$ cat src/rtl/boot_loader_if.sv
// Memory/core bus bundle for boot_loader: ROM fetch port, RAM write port and core-side requests.
// The master modport is the boot sequencer; the slave modport is the memory/core side.
interface boot_loader_if #(
    parameter int unsigned XLEN   = 32,
    parameter int unsigned AWIDTH = 16
);
    logic [AWIDTH-1:0] core_inst_addr;
    logic [AWIDTH-1:0] core_dmem_addr;
    logic [XLEN-1:0]   core_dmem_wdata;
    logic [3:0]        core_dmem_we;

    logic [AWIDTH-1:0] rom_addr;
    logic [XLEN-1:0]   rom_data;

    logic [AWIDTH-1:0] ram_addr;
    logic [XLEN-1:0]   ram_wdata;
    logic [3:0]        ram_we;

    modport master (
        input  core_inst_addr,
        input  core_dmem_addr,
        input  core_dmem_wdata,
        input  core_dmem_we,
        input  rom_data,
        output rom_addr,
        output ram_addr,
        output ram_wdata,
        output ram_we
    );

    modport slave (
        output core_inst_addr,
        output core_dmem_addr,
        output core_dmem_wdata,
        output core_dmem_we,
        output rom_data,
        input  rom_addr,
        input  ram_addr,
        input  ram_wdata,
        input  ram_we
    );
endinterface

$ cat src/rtl/boot_loader.sv
// Boot sequencer: copies the initialised-data image from ROM to RAM with the core held in reset,
// then hands both memory ports to the core. A reboot request in RUN repeats the sequence.
module boot_loader #(
    parameter int unsigned       XLEN     = 32,
    parameter int unsigned       AWIDTH   = 16,
    parameter logic [AWIDTH-1:0] SRC_BASE = 'h800,
    parameter logic [AWIDTH-1:0] DST_BASE = 'h0,
    parameter int unsigned       WORDS    = 256
) (
    input  logic            clk,
    input  logic            rst,
    input  logic            reboot,
    boot_loader_if.master   bus,
    output logic            core_rst_n,
    output logic            boot_done,
    output logic [XLEN-1:0] boot_csum
);

    // Index counters must be able to hold WORDS itself (rd_idx saturates there).
    localparam int unsigned     IDXW     = (WORDS < 2) ? 1 : $clog2(WORDS + 1);
    localparam logic [IDXW-1:0] LAST_IDX = (WORDS == 0) ? '0 : IDXW'(WORDS - 1);
    localparam logic [IDXW-1:0] MAX_IDX  = IDXW'(WORDS);

    typedef enum logic [1:0] {
        StFill,
        StCopy,
        StRelease,
        StRun
    } state_e;

    state_e            state;
    logic [IDXW-1:0]   rd_idx;
    logic [IDXW-1:0]   wr_idx;
    logic [XLEN-1:0]   csum;
    logic [AWIDTH-1:0] rd_addr;
    logic [AWIDTH-1:0] wr_addr;

    always_ff @(posedge clk or posedge rst) begin
        if (rst) begin
            state      <= StFill;
            rd_idx     <= '0;
            wr_idx     <= '0;
            csum       <= '0;
            core_rst_n <= 1'b0;
            boot_done  <= 1'b0;
        end else begin
            case (state)
                StFill: begin
                    if (WORDS == 0) begin
                        state <= StRelease;
                    end else begin
                        state  <= StCopy;
                        rd_idx <= IDXW'(1);
                    end
                end
                StCopy: begin
                    wr_idx <= wr_idx + 1'b1;
                    csum   <= csum + bus.rom_data;
                    if (rd_idx != MAX_IDX) begin
                        rd_idx <= rd_idx + 1'b1;
                    end
                    if (wr_idx == LAST_IDX) begin
                        state <= StRelease;
                    end
                end
                StRelease: begin
                    state      <= StRun;
                    core_rst_n <= 1'b1;
                    boot_done  <= 1'b1;
                end
                StRun: begin
                    if (reboot) begin
                        state      <= StFill;
                        rd_idx     <= '0;
                        wr_idx     <= '0;
                        csum       <= '0;
                        core_rst_n <= 1'b0;
                        boot_done  <= 1'b0;
                    end
                end
                default: state <= StFill;
            endcase
        end
    end

    // Word index to byte address; arithmetic wraps at AWIDTH bits.
    assign rd_addr = SRC_BASE + (AWIDTH'(rd_idx) << 2);
    assign wr_addr = DST_BASE + (AWIDTH'(wr_idx) << 2);

    // Mux select depends on registered state only; the RUN path is combinational pass-through.
    always_comb begin
        bus.rom_addr  = SRC_BASE;
        bus.ram_addr  = DST_BASE;
        bus.ram_wdata = bus.rom_data;
        bus.ram_we    = 4'h0;
        case (state)
            StCopy: begin
                bus.rom_addr = rd_addr;
                bus.ram_addr = wr_addr;
                bus.ram_we   = 4'hF;
            end
            StRelease: begin
                bus.rom_addr = rd_addr;
                bus.ram_addr = wr_addr;
            end
            StRun: begin
                bus.rom_addr  = bus.core_inst_addr;
                bus.ram_addr  = bus.core_dmem_addr;
                bus.ram_wdata = bus.core_dmem_wdata;
                bus.ram_we    = bus.core_dmem_we;
            end
            default: ;
        endcase
    end

    assign boot_csum = csum;

endmodule

$ cat src/flat_wrapper.sv
// flat-port wrapper written by rule: the top's interface ports become plain ports
module boot_loader_flat 
#(
    parameter int unsigned       XLEN     = 32,
    parameter int unsigned       AWIDTH   = 16,
    parameter logic [AWIDTH-1:0] SRC_BASE = 'h800,
    parameter logic [AWIDTH-1:0] DST_BASE = 'h0,
    parameter int unsigned       WORDS    = 256
)
  (clk, rst, reboot, core_rst_n, boot_done, boot_csum, bus_core_inst_addr, bus_core_dmem_addr, bus_core_dmem_wdata, bus_core_dmem_we, bus_rom_data, bus_rom_addr, bus_ram_addr, bus_ram_wdata, bus_ram_we);
  boot_loader_if #(.XLEN(XLEN), .AWIDTH(AWIDTH)) bus_i ();
  input  logic clk;
  input  logic rst;
  input  logic reboot;
  output logic core_rst_n;
  output logic boot_done;
  output logic [XLEN-1:0] boot_csum;
  input wire logic [$bits(bus_i.core_inst_addr)-1:0] bus_core_inst_addr;
  input wire logic [$bits(bus_i.core_dmem_addr)-1:0] bus_core_dmem_addr;
  input wire logic [$bits(bus_i.core_dmem_wdata)-1:0] bus_core_dmem_wdata;
  input wire logic [$bits(bus_i.core_dmem_we)-1:0] bus_core_dmem_we;
  input wire logic [$bits(bus_i.rom_data)-1:0] bus_rom_data;
  output wire logic [$bits(bus_i.rom_addr)-1:0] bus_rom_addr;
  output wire logic [$bits(bus_i.ram_addr)-1:0] bus_ram_addr;
  output wire logic [$bits(bus_i.ram_wdata)-1:0] bus_ram_wdata;
  output wire logic [$bits(bus_i.ram_we)-1:0] bus_ram_we;
  assign bus_i.core_inst_addr = bus_core_inst_addr;
  assign bus_i.core_dmem_addr = bus_core_dmem_addr;
  assign bus_i.core_dmem_wdata = bus_core_dmem_wdata;
  assign bus_i.core_dmem_we = bus_core_dmem_we;
  assign bus_i.rom_data = bus_rom_data;
  assign bus_rom_addr = bus_i.rom_addr;
  assign bus_ram_addr = bus_i.ram_addr;
  assign bus_ram_wdata = bus_i.ram_wdata;
  assign bus_ram_we = bus_i.ram_we;
  boot_loader #(.XLEN(XLEN), .AWIDTH(AWIDTH), .SRC_BASE(SRC_BASE), .DST_BASE(DST_BASE), .WORDS(WORDS)) u_core (.clk(clk), .rst(rst), .reboot(reboot), .bus(bus_i), .core_rst_n(core_rst_n), .boot_done(boot_done), .boot_csum(boot_csum));
endmodule
$ cat config.mk
export PLATFORM = asap7
export DESIGN_NAME = boot_loader_flat
export DESIGN_NICKNAME = d
export VERILOG_FILES = /design/src/rtl/boot_loader_if.sv /design/src/rtl/boot_loader.sv /design/src/flat_wrapper.sv
export SDC_FILE = /design/constraint.sdc
export NUM_CORES = 1
export LEC_CHECK = 0
export BUFFER_PORTS_ARGS = -buffer_cell BUFx2_ASAP7_75t_R
export CAP_MARGIN = 20
export CORE_ASPECT_RATIO = 2
export CORE_MARGIN = 0.75
export CORE_UTILIZATION = 45
export CORNER = WC
export CTS_BUF_LIST = BUFx8_ASAP7_75t_R
export CTS_CLUSTER_SIZE = 10
export DETAILED_ROUTE_END_ITERATION = 7
export GPL_ROUTABILITY_DRIVEN = 1
export PLACE_DENSITY = 0.72
export SYNTH_ARGS = -nofsm -noshare
export SYNTH_HDL_FRONTEND = slang
export SYNTH_SLANG_ARGS = --single-unit
$ cat constraint.sdc
# times in ps, capacitances in fF
create_clock -name clk -period 888 [get_ports clk]
set_clock_uncertainty 5 [all_clocks]
set_input_delay 0 -clock clk [delete_from_list [all_inputs] [get_ports clk]]
set_output_delay 0 -clock clk [all_outputs]
set_load 0.5 [all_outputs]
==> results of run 1 <==
-- worst max-delay path, stage by stage (launching register included) --
cell	delay (ps)
DFFASRHQNx1	190
NOR2x1	170
BUFx6f	83
AND2x2	54
AO21x1	33
BUFx2	30
-- through the flow --
step | hold WS (ps) | std cells
final | 1.16 | 1126
after global routing | 1.35 | 1126
after CTS | 0.746 | 1126
after detailed placement | 51.5 | 1107
after global placement | 50.7 | 1107
after floorplan | 3.87 | 798
-- cells in the final DEF, fill, tap and decap left out, types with 3 or more instances in the layout --
| master | n |
|---|---|
| AO32x1 | 17 |
| TIEHIx1 | 53 |
| XOR2x2 | 5 |
| BUFx2 | 217 |
| NAND2x1 | 24 |
| OAI21x1 | 23 |
| AND3x1 | 29 |
| AND5x1 | 3 |
| XNOR2x2 | 45 |
| INVx1 | 65 |
| OR2x2 | 23 |
| AND4x1 | 13 |
| INVx3 | 3 |
| OA211x2 | 17 |
| OR4x1 | 5 |
| AO21x1 | 99 |
| DFFASRHQNx1 | 53 |
| NOR2x1 | 12 |
| OA21x2 | 34 |
| OR3x1 | 33 |
| AO221x1 | 12 |
| NAND3x1 | 4 |
| AND2x2 | 101 |
| AOI21x1 | 10 |
| MAJx2 | 16 |
| AO22x1 | 24 |
| NOR3x1 | 4 |
| AO211x2 | 3 |
| BUFx8 | 5 |
| INVx2 | 7 |
-- path summary, 6_finish.rpt --
check                                            end  slack [ps]  cells past startpoint
min in group asynchronous        u_core.boot_csum[0]          10                      3
worst min-delay path             u_core.boot_csum[0]           1                      4
worst min register to register      u_core.wr_idx[3]          87                      1
worst max-delay path               bus_ram_wdata[30]         220                      5
worst max register to register  u_core.boot_csum[22]         236                     11
max in group asynchronous       u_core.boot_csum[29]         808                      3
-- routing by layer --
layer | GRT usage | part of all wire | wire length (um)
M2 | 0.222 | 0.30 | 714
M3 | 0.291 | 0.58 | 1400
M4 | 0.0219 | 0.074 | 178
M5 | 0.0435 | 0.053 | 128
M6 | 0 | 0 | 0
M7 | 0 | 0 | 0
-- Yosys cell counts (2+ instances only) --
library cell / count
AO21x1: 100
AO222x2: 2
OA22x2: 2
NOR3x1: 4
XOR2x2: 5
AOI211x1: 2
OR4x1: 5
OAI21x1: 23
OR2x2: 23
OR3x1: 33
XNOR2x2: 45
AO221x1: 12
AO22x1: 24
AO211x2: 3
AND5x1: 3
AND2x2: 101
AO32x1: 17
OAI22x1: 2
INVx1: 66
MAJx2: 16
AND3x1: 29
OA211x2: 17
BUFx2: 39
OA21x2: 34
INVx3: 2
BUFx4f: 2
NAND3x1: 4
OR5x1: 2
AND4x1: 13
AOI21x1: 10
NAND2x1: 24
NOR2x1: 12
INVx2: 7
AOI22x1: 2
DFFASRHQNx1: 53
-- report_power, final --
part | internal, mW | leakage [nW] | switching, mW
Combinational | 0.183 | 1110 | 0.147
Sequential | 0.0762 | 127 | 0.0221
Clock | 0.0169 | 21.6 | 0.0228
-- cells by family after synthesis --
| group | Yosys count | synth area share |
|---|---|---|
| xor gates and xnor gates | 51 | 0.0930 |
| adders and majority gates | 17 | 0.0262 |
| buffers and inverters | 120 | 0.0788 |
| other | 1 | 0.000497 |
| DFF | 53 | 0.228 |
| AOI/OAI and AO/OA | 251 | 0.311 |
| and+or+nand+nor | 253 | 0.263 |
-- cell type report --
| type | count | area [um^2] | share of cell area |
|---|---|---|---|
| Multi-Input combinational cell | 572 | 61.0 | 0.562 |
| Sequential cell | 53 | 20.1 | 0.185 |
| Timing Repair Buffer | 218 | 16.0 | 0.147 |
| Tap cell | 146 | 4.26 | 0.0392 |
| Inverter | 76 | 3.56 | 0.0328 |
| Tie cell | 53 | 2.32 | 0.0213 |
| Clock buffer | 5 | 0.875 | 0.00806 |
| Clock inverter | 3 | 0.510 | 0.00470 |
-- flip-flops by register name, summed over array words and instances, names as in the netlist --
register and cells:
u_core.state 2, u_core.wr_idx 9, u_core.core_rst_n 1, u_core.rd_idx 9, u_core.boot_csum 32
==> impl_metrics.json, run 1 <==
{
  "hp-start": "bus_rom_data[0]",
  "synth_area_leaders": "DFFASRHQNx1 (23%), AND2x2 (10%), AO21x1 (9.9%), XNOR2x2 (8.2%), OA21x2 (3.9%)",
  "dieArea_um2": 242,
  "insertion_delay_ps": 75,
  "row_count": 73,
  "synth_area_um2": 88.1,
  "synthFlopType": "DFFASRHQNx1",
  "grt_pass1_wl_um": 3750,
  "cts-resized-gates": 0,
  "grtUsageTotal": 0.121,
  "hold_viol": 0,
  "synthCells": 746,
  "cp.arrival_ps": 663,
  "cts_tree": "done",
  "synth_seq_area_share": 0.228,
  "nFillCells": 1160,
  "ys_ff_latch": 53,
  "worst-setup-path-type": "register to primary output",
  "nets": 1083,
  "post_dp_cell_area_um2": 106,
  "route.detailed.drc": 0,
  "yosysWarnings": 1,
  "grt_pass1_vias": 7912,
  "drt-total-wl_um": 2420,
  "area_growth_pct": 23.3,
  "drive_gt1_frac": 0.497,
  "start_util": 0.452,
  "gp_congestion": 0.583,
  "r2r_start": "u_core.boot_csum[0]",
  "fin_total_pwr_uw": 470,
  "post-place-ws_ps": 241,
  "end_kind": "primary output",
  "io_pins": 205,
  "synth_cell_types": 43,
  "placement.io_buffers": 204,
  "startpoint": "u_core.state[1]",
  "clk_pin_slew_ps": 33,
  "dp_hpwl_um": 1880,
  "ctsLongestPathBuffers": 2,
  "drt_iter0_drc": 211,
  "report.final.slew_viol_count": 0,
  "maxCapViolCount": 0,
  "setup_tns_ps": 0,
  "finalCritPeriodShare": 0.752,
  "final_area_um2": 109,
  "max_freq_mhz": 1500,
  "finalSetupViolCount": 0,
  "holdBufCountCts": 11,
  "postCtsSetupRepairBufs": 0,
  "timing.slew.headroom": 0.171,
  "gr-total-overflow": 0,
  "core-area_um2": 195,
  "fin_crit_ps": 668,
  "powerDensity_nw_per_um2": 4330,
  "hold_class": "input pin to register",
  "finalWorstSetupSlack_ps": 220,
  "vias": 8043,
  "grt_start_max_net_pins": 54,
  "total_leakage_power_nw": 1260,
  "ant_nets": 0,
  "cts_htree_levels": 2,
  "rsz0062_at_grt": "false",
  "vdd_drop_max_uv": 1870,
  "crit_fanout": 53,
  "cts_buffers": 5,
  "utilization": 0.558,
  "dr.pass1.iters": 4,
  "crit_required_ps": 883,
  "dieWidth_um": 11.4,
  "synth_area_leader_cell": "DFFASRHQNx1",
  "wire_per_inst_um": 2.15,
  "synth_top_area_frac": 0.228,
  "numClockSinks": 53,
  "syn_area_per_cell_um2": 0.118,
  "viasPerCell": 7.14,
  "root_buffer": "BUFx8",
  "start_kind": "register",
  "status": "finished clean",
  "n_antenna_cell": 0,
  "tightest_slew_ps": 265,
  "die_height_um": 21.3,
  "postSynth.asyncResetShare": 1.00
}
Power figures use the tool's default switching activity.
==> inputs of run 2 (changes only) <==
- PLACE_DENSITY: 0.72 -> 0.74
- clock period: 888 -> 560 ps (I/O delays scaled with it)
==> run 2 against run 1 <==
Net effect:
- routed wire length is 1.4% higher
- cell area grew 5.1%
- sequential share of layout area shrank 0.90 points
- global-route usage increased by 0.12 points
- largest power group unchanged
- final cell count grew 6.6%
- die area stayed put
- via count rose by 3.6%
- flip-flop and latch count stayed put
- critical path depth grew 6
- the flow now finishes with violations (negative setup slack)
==> impl_metrics.json, run 2 (synthesis gave the netlist of run 1 again) <==
{
  "final_common_cell": "BUFx2",
  "setup_tns_ps": -110,
  "reg2reg_depth": 11,
  "timing.slew.headroom": 0.380,
  "hold_viol": 0,
  "grt_start_max_net_pins": 46,
  "nFillCells": 1187,
  "insertion_delay_ps": 74,
  "max_freq_mhz": 1690,
  "end_kind": "register",
  "numClockSinks": 53,
  "grt_pass1_vias": 8170,
  "regToRegSetupSlack_ps": -31,
  "dr.pass1.iters": 3,
  "worst-path-stages": 11,
  "cpMaxStageDelayCell": "DFFASRHQNx1",
  "multiInputGateArea_um2": 61.2,
  "clk_pin_slew_ps": 31,
  "violations": "negative setup slack",
  "regArea_um2": 20.1,
  "dp_hpwl_um": 1950,
  "hold_class": "input pin to register",
  "route.detailed.drc": 0,
  "grt_pass1_wl_um": 3810,
  "cp.arrival_ps": 632,
  "powerDensity_nw_per_um2": 6940,
  "utilization": 0.586,
  "r2r_start": "u_core.boot_csum[0]",
  "worst-path-buf-inv": 1,
  "slowest_delay_ps": 90,
  "cts_htree_levels": 2,
  "io_pins": 205,
  "post_dp_cell_area_um2": 111,
  "finalSetupViolCount": 6,
  "finalCritPeriodShare": 1.05,
  "r2r_end": "u_core.boot_csum[22]",
  "crit_fanout": 3,
  "crit_chain": "INVx1 > AND2x2 > FAx1 > MAJx2 > OAI21x1 > AO221x1 > OA211x2 > OA211x2 > OR5x1 > NAND3x1 > OA211x2",
  "worst-setup-path-type": "register to register",
  "placement.io_buffers": 204,
  "crit_required_ps": 602,
  "cts_buffers": 5,
  "grtUsageTotal": 0.123,
  "maxCapViolCount": 0,
  "vdd_drop_max_uv": 2710,
  "dieArea_um2": 242,
  "wire_per_inst_um": 2.04,
  "viasPerCell": 6.94,
  "report.final.slew_viol_count": 0,
  "largest_register_ffs": 32,
  "start_util": 0.452,
  "fin_crit_ps": 591,
  "nets": 1157,
  "hp-start": "bus_rom_data[19]",
  "drt-total-wl_um": 2450,
  "post-place-ws_ps": -49.7,
  "tightest_slew_ps": 198,
  "whs_path_depth": 4,
  "final_area_um2": 114,
  "total_leakage_power_nw": 1360,
  "area_growth_pct": 29.6,
  "finalWorstSetupSlack_ps": -30.5,
  "vias": 8329,
  "drive_gt1_frac": 0.534,
  "crit_top_cell": "OA211x2",
  "die_height_um": 21.3,
  "rsz0062_at_grt": "true",
  "ctsLongestPathBuffers": 2,
  "row_count": 73,
  "min_to": "u_core.boot_csum[19]",
  "start_kind": "register",
  "drt_iter0_drc": 220,
  "n_antenna_cell": 0,
  "dieWidth_um": 11.4,
  "core-area_um2": 195,
  "final_cell_mix": "BUFx2 (282), AND2x2 (100), AO21x1 (97), INVx1 (66)",
  "root_buffer": "BUFx8",
  "cts_tree": "done",
  "gp_congestion": 0.580,
  "status": "finished, violations left",
  "gr-total-overflow": 0,
  "ant_nets": 0,
  "cpLargestDelayFamily": "compound AO/OA/AOI/OAI gates"
}
==> run 2: changes by cell type in the layout (fill, tap and decap cells not counted), moves of 2 or more <==
cell	change
AO21x1	-2
AO21x2	+2
BUFx2	+65
BUFx3	+6
BUFx6f	+3
==> run 2: layout make-up <==
class / instances / share of cell area
clock buffer: 5 / 0.00766
clock inverter: 3 / 0.00192
inverter: 76 / 0.0310
multi-input combinational: 572 / 0.536
sequential: 53 / 0.176
tap: 146 / 0.0373
tie: 53 / 0.0203
timing repair buffer: 292 / 0.190
==> run 2: worst max-delay path by stage <==
stage | start | end | slack, ps
global placement | u_core.boot_csum[0] | u_core.boot_csum[22] | -42
CTS | u_core.boot_csum[0] | u_core.boot_csum[22] | -30
global route | u_core.boot_csum[0] | u_core.boot_csum[22] | -50
floorplan | u_core.boot_csum[0] | u_core.boot_csum[22] | -79
detailed placement | u_core.boot_csum[0] | u_core.boot_csum[22] | -50
finish | u_core.boot_csum[0] | u_core.boot_csum[22] | -31
==> run 2: per-stage QoR <==
step	std cells	power (mW)	hold slack, ps
after global routing	1200	0.823	2.61
after detailed placement	1172	0.724	52.2
final	1200	0.793	1.99
after global placement	1172	0.720	51.6
after floorplan	798	0.595	3.87
after CTS	1195	0.787	0.830
==> run 2: routing by layer <==
layer  wire length (um)  vias to the layer above  part of all wire  GRT usage
M1                    -                     3181                 -          -
M2                  708                     4480              0.29      0.220
M3                 1420                      527              0.58      0.300
M4                  199                      141             0.081     0.0217
M5                  124                        0             0.051     0.0407
M6                    0                        0                 0          0
M7                    0                        -                 0          0
==> run 2: power by group <==
group          internal, mW  switching, mW
clock                0.0257         0.0327
combinational         0.332          0.251
sequential            0.121         0.0296
total                 0.478          0.313
==> run 2: repair_timing <==
| action | CTS | global route |
|---|---|---|
| gates cloned | 0 | 0 |
| hold buffers | 13 | 0 |
| hold endpoints to repair | 39 | 0 |
| endpoints found under the setup margin | 11 | 17 |
| resized for setup | 1 | 4 |
| pin swaps | 10 | 13 |
| setup buffers | 2 | 5 |
==> run 2: worst reg2reg max path: cells and delay by family, from the launching register on <==
family                     cells  stage delay [ps]
buffers and inverters          1               21
adders and majority gates      2               94
AOI/OAI and AO/OA              5              226
DFF                            1               90
and+or+nand+nor                3              128
==> inputs of run 3 (changes only) <==
- CORE_MARGIN: 0.75 -> 1
- CTS_BUF_LIST: BUFx8_ASAP7_75t_R -> not set
==> run 3 against run 2 <==
Net effect:
- the flow still finishes with violations (negative setup slack)
- routed wire length grew 2.9%
- critical path depth stayed put
- flip-flop and latch count unchanged
- via count is essentially flat
- maximum frequency is 2.2% lower
- cell area up 0.83%
- final cell count increased by 1.4%
- power fell by 1.3%
- clock power is 13% lower
- setup slack worse by 13 ps
- first-iteration DRC count fell by 5.0%
- core utilization increased by 1.6 points
==> impl_metrics.json, run 3 (synthesis gave the netlist of run 1 again) <==
{
  "grtUsageTotal": 0.117,
  "finalSetupViolCount": 10,
  "powerDensity_nw_per_um2": 6800,
  "ant_nets": 0,
  "cpMaxStageDelayCell": "DFFASRHQNx1",
  "wl_m4_um": 238,
  "timing.slew.headroom": 0.126,
  "fin_crit_ps": 604,
  "hold_class": "input pin to register",
  "finalWorstSetupSlack_ps": -43.9,
  "crit_top_cell": "OA211x2",
  "drt_iter0_drc": 209,
  "dieWidth_um": 11.9,
  "io_pins": 205,
  "numClockSinks": 53,
  "holdWs_ps": 1.32,
  "max_freq_mhz": 1660,
  "gr-total-overflow": 0,
  "core-area_um2": 191,
  "slowest_delay_ps": 98,
  "largest_register_ffs": 32,
  "worst-setup-path-type": "register to register",
  "report.final.slew_viol_count": 0,
  "dieArea_um2": 259,
  "cts_buffers": 5,
  "drt-total-wl_um": 2530,
  "nets": 1176,
  "clk_pin_slew_ps": 52,
  "wire_per_inst_um": 2.07,
  "cp.arrival_ps": 667,
  "grt_pass1_vias": 8160,
  "total_leakage_power_nw": 1370,
  "final_cell_mix": "BUFx2 (304), AND2x2 (101), AO21x1 (97), INVx1 (65)",
  "drt-m2-wl_um": 708,
  "start_util": 0.461,
  "start_kind": "register",
  "violations": "negative setup slack",
  "placement.io_buffers": 204,
  "insertion_delay_ps": 92,
  "tightest_slew_ps": 280,
  "rsz0062_at_grt": "true",
  "grt_start_max_net_pins": 59,
  "end_kind": "register",
  "dr.pass1.iters": 4,
  "status": "finished, violations left",
  "ctsLongestPathBuffers": 2,
  "hold_viol": 0,
  "row_count": 72,
  "vdd_drop_max_uv": 2830,
  "cts_tree": "done",
  "vias": 8334,
  "final_common_cell": "BUFx2",
  "maxCapViolCount": 0,
  "nFillCells": 1168,
  "cts_htree_levels": 2,
  "area_growth_pct": 30.7,
  "root_buffer": "BUFx4",
  "drive_gt1_frac": 0.542,
  "route.detailed.drc": 0,
  "wl_m3_um": 1440,
  "dp_hpwl_um": 2000,
  "crit_required_ps": 623,
  "crit_fanout": 3,
  "viasPerCell": 6.85,
  "n_antenna_cell": 0,
  "finalCritPeriodShare": 1.08,
  "crit_chain": "INVx1 > AND2x2 > FAx1 > MAJx2 > OAI21x1 > AO221x1 > OA211x2 > OA211x2 > OR5x1 > NAND3x1 > OA211x2",
  "grt_pass1_wl_um": 3870,
  "die_height_um": 21.8,
  "fin_total_pwr_uw": 782,
  "gp_congestion": 0.578
}
run 3: cell count changes in the layout (fill, tap and decap cells not counted), sizes merged:
| cell | delta |
|---|---|
| BUF | +19 |
run 3: power by group:
group | internal (mW) | leakage, nW | switching [mW]
logic | 0.330 | 1230 | 0.250
clock network | 0.0158 | 13.9 | 0.0349
registers | 0.120 | 127 | 0.0302
run 3: worst paths after layout:
kind	cells after the start	slack, ps	to	startpoint
hold / removal	5	1	u_core.boot_csum[21]	bus_rom_data[21]
max in group asynchronous	4	463	u_core.boot_csum[24]	rst
hold reg to reg	1	87	u_core.boot_csum[13]	u_core.boot_csum[13]
setup reg to reg	11	-44	u_core.boot_csum[22]	u_core.boot_csum[0]
setup / recovery	11	-44	u_core.boot_csum[22]	u_core.boot_csum[0]
min in group asynchronous	4	11	u_core.boot_csum[1]	rst
run 3: worst max-delay path, delay by kind of cell, from the launching register on:
kind | cells | cell delay [ps]
AO/OA/AOI/OAI | 5 | 230
adder cells (fa/ha/maj) | 2 | 94
buffers and inverters | 1 | 21
flip-flops | 1 | 98
AND/OR/NAND/NOR | 3 | 131
run 3: area by class of cell:
type	count	area [um^2]	share of cell area
clock inverter	3	0.321	0.00279
tap	144	4.20	0.0365
timing repair buffer	311	23.0	0.200
clock buffer	5	0.510	0.00443
sequential	53	20.1	0.175
inverter	76	3.56	0.0309
multi-input combinational	572	61.0	0.530
tie	53	2.32	0.0201
run 3: what timing repair did:
item / in CTS / in global routing
hold buffers: 42 / 0
gates resized for setup: 0 / 3
endpoints found under the setup margin: 14 / 18
hold endpoints to repair: 88 / 0
pin swaps: 13 / 10
setup buffers: 4 / 3
run 3: metrics by stage:
stage               area (um^2)  utilization  setup slack, ps  std cells  TNS, ps
floorplan                  90.4            -            -78.7        798     -219
global placement            111        0.579            -42.3       1160     -173
detailed placement          111        0.579            -53.3       1160     -264
CTS                         115        0.601            -38.3       1214     -135
global route                115        0.602            -60.8       1217     -382
finish                      115        0.602            -43.9       1217     -190
run 3: routing by layer:
layer  global-route usage  part of all wire  vias up
M7                      0                 0        -
M6                      0                 0        0
M5                 0.0434             0.053        0
M4                 0.0313             0.094      139
M3                  0.286              0.57      507
M2                  0.197              0.28     4469
M1                      -                 -     3219
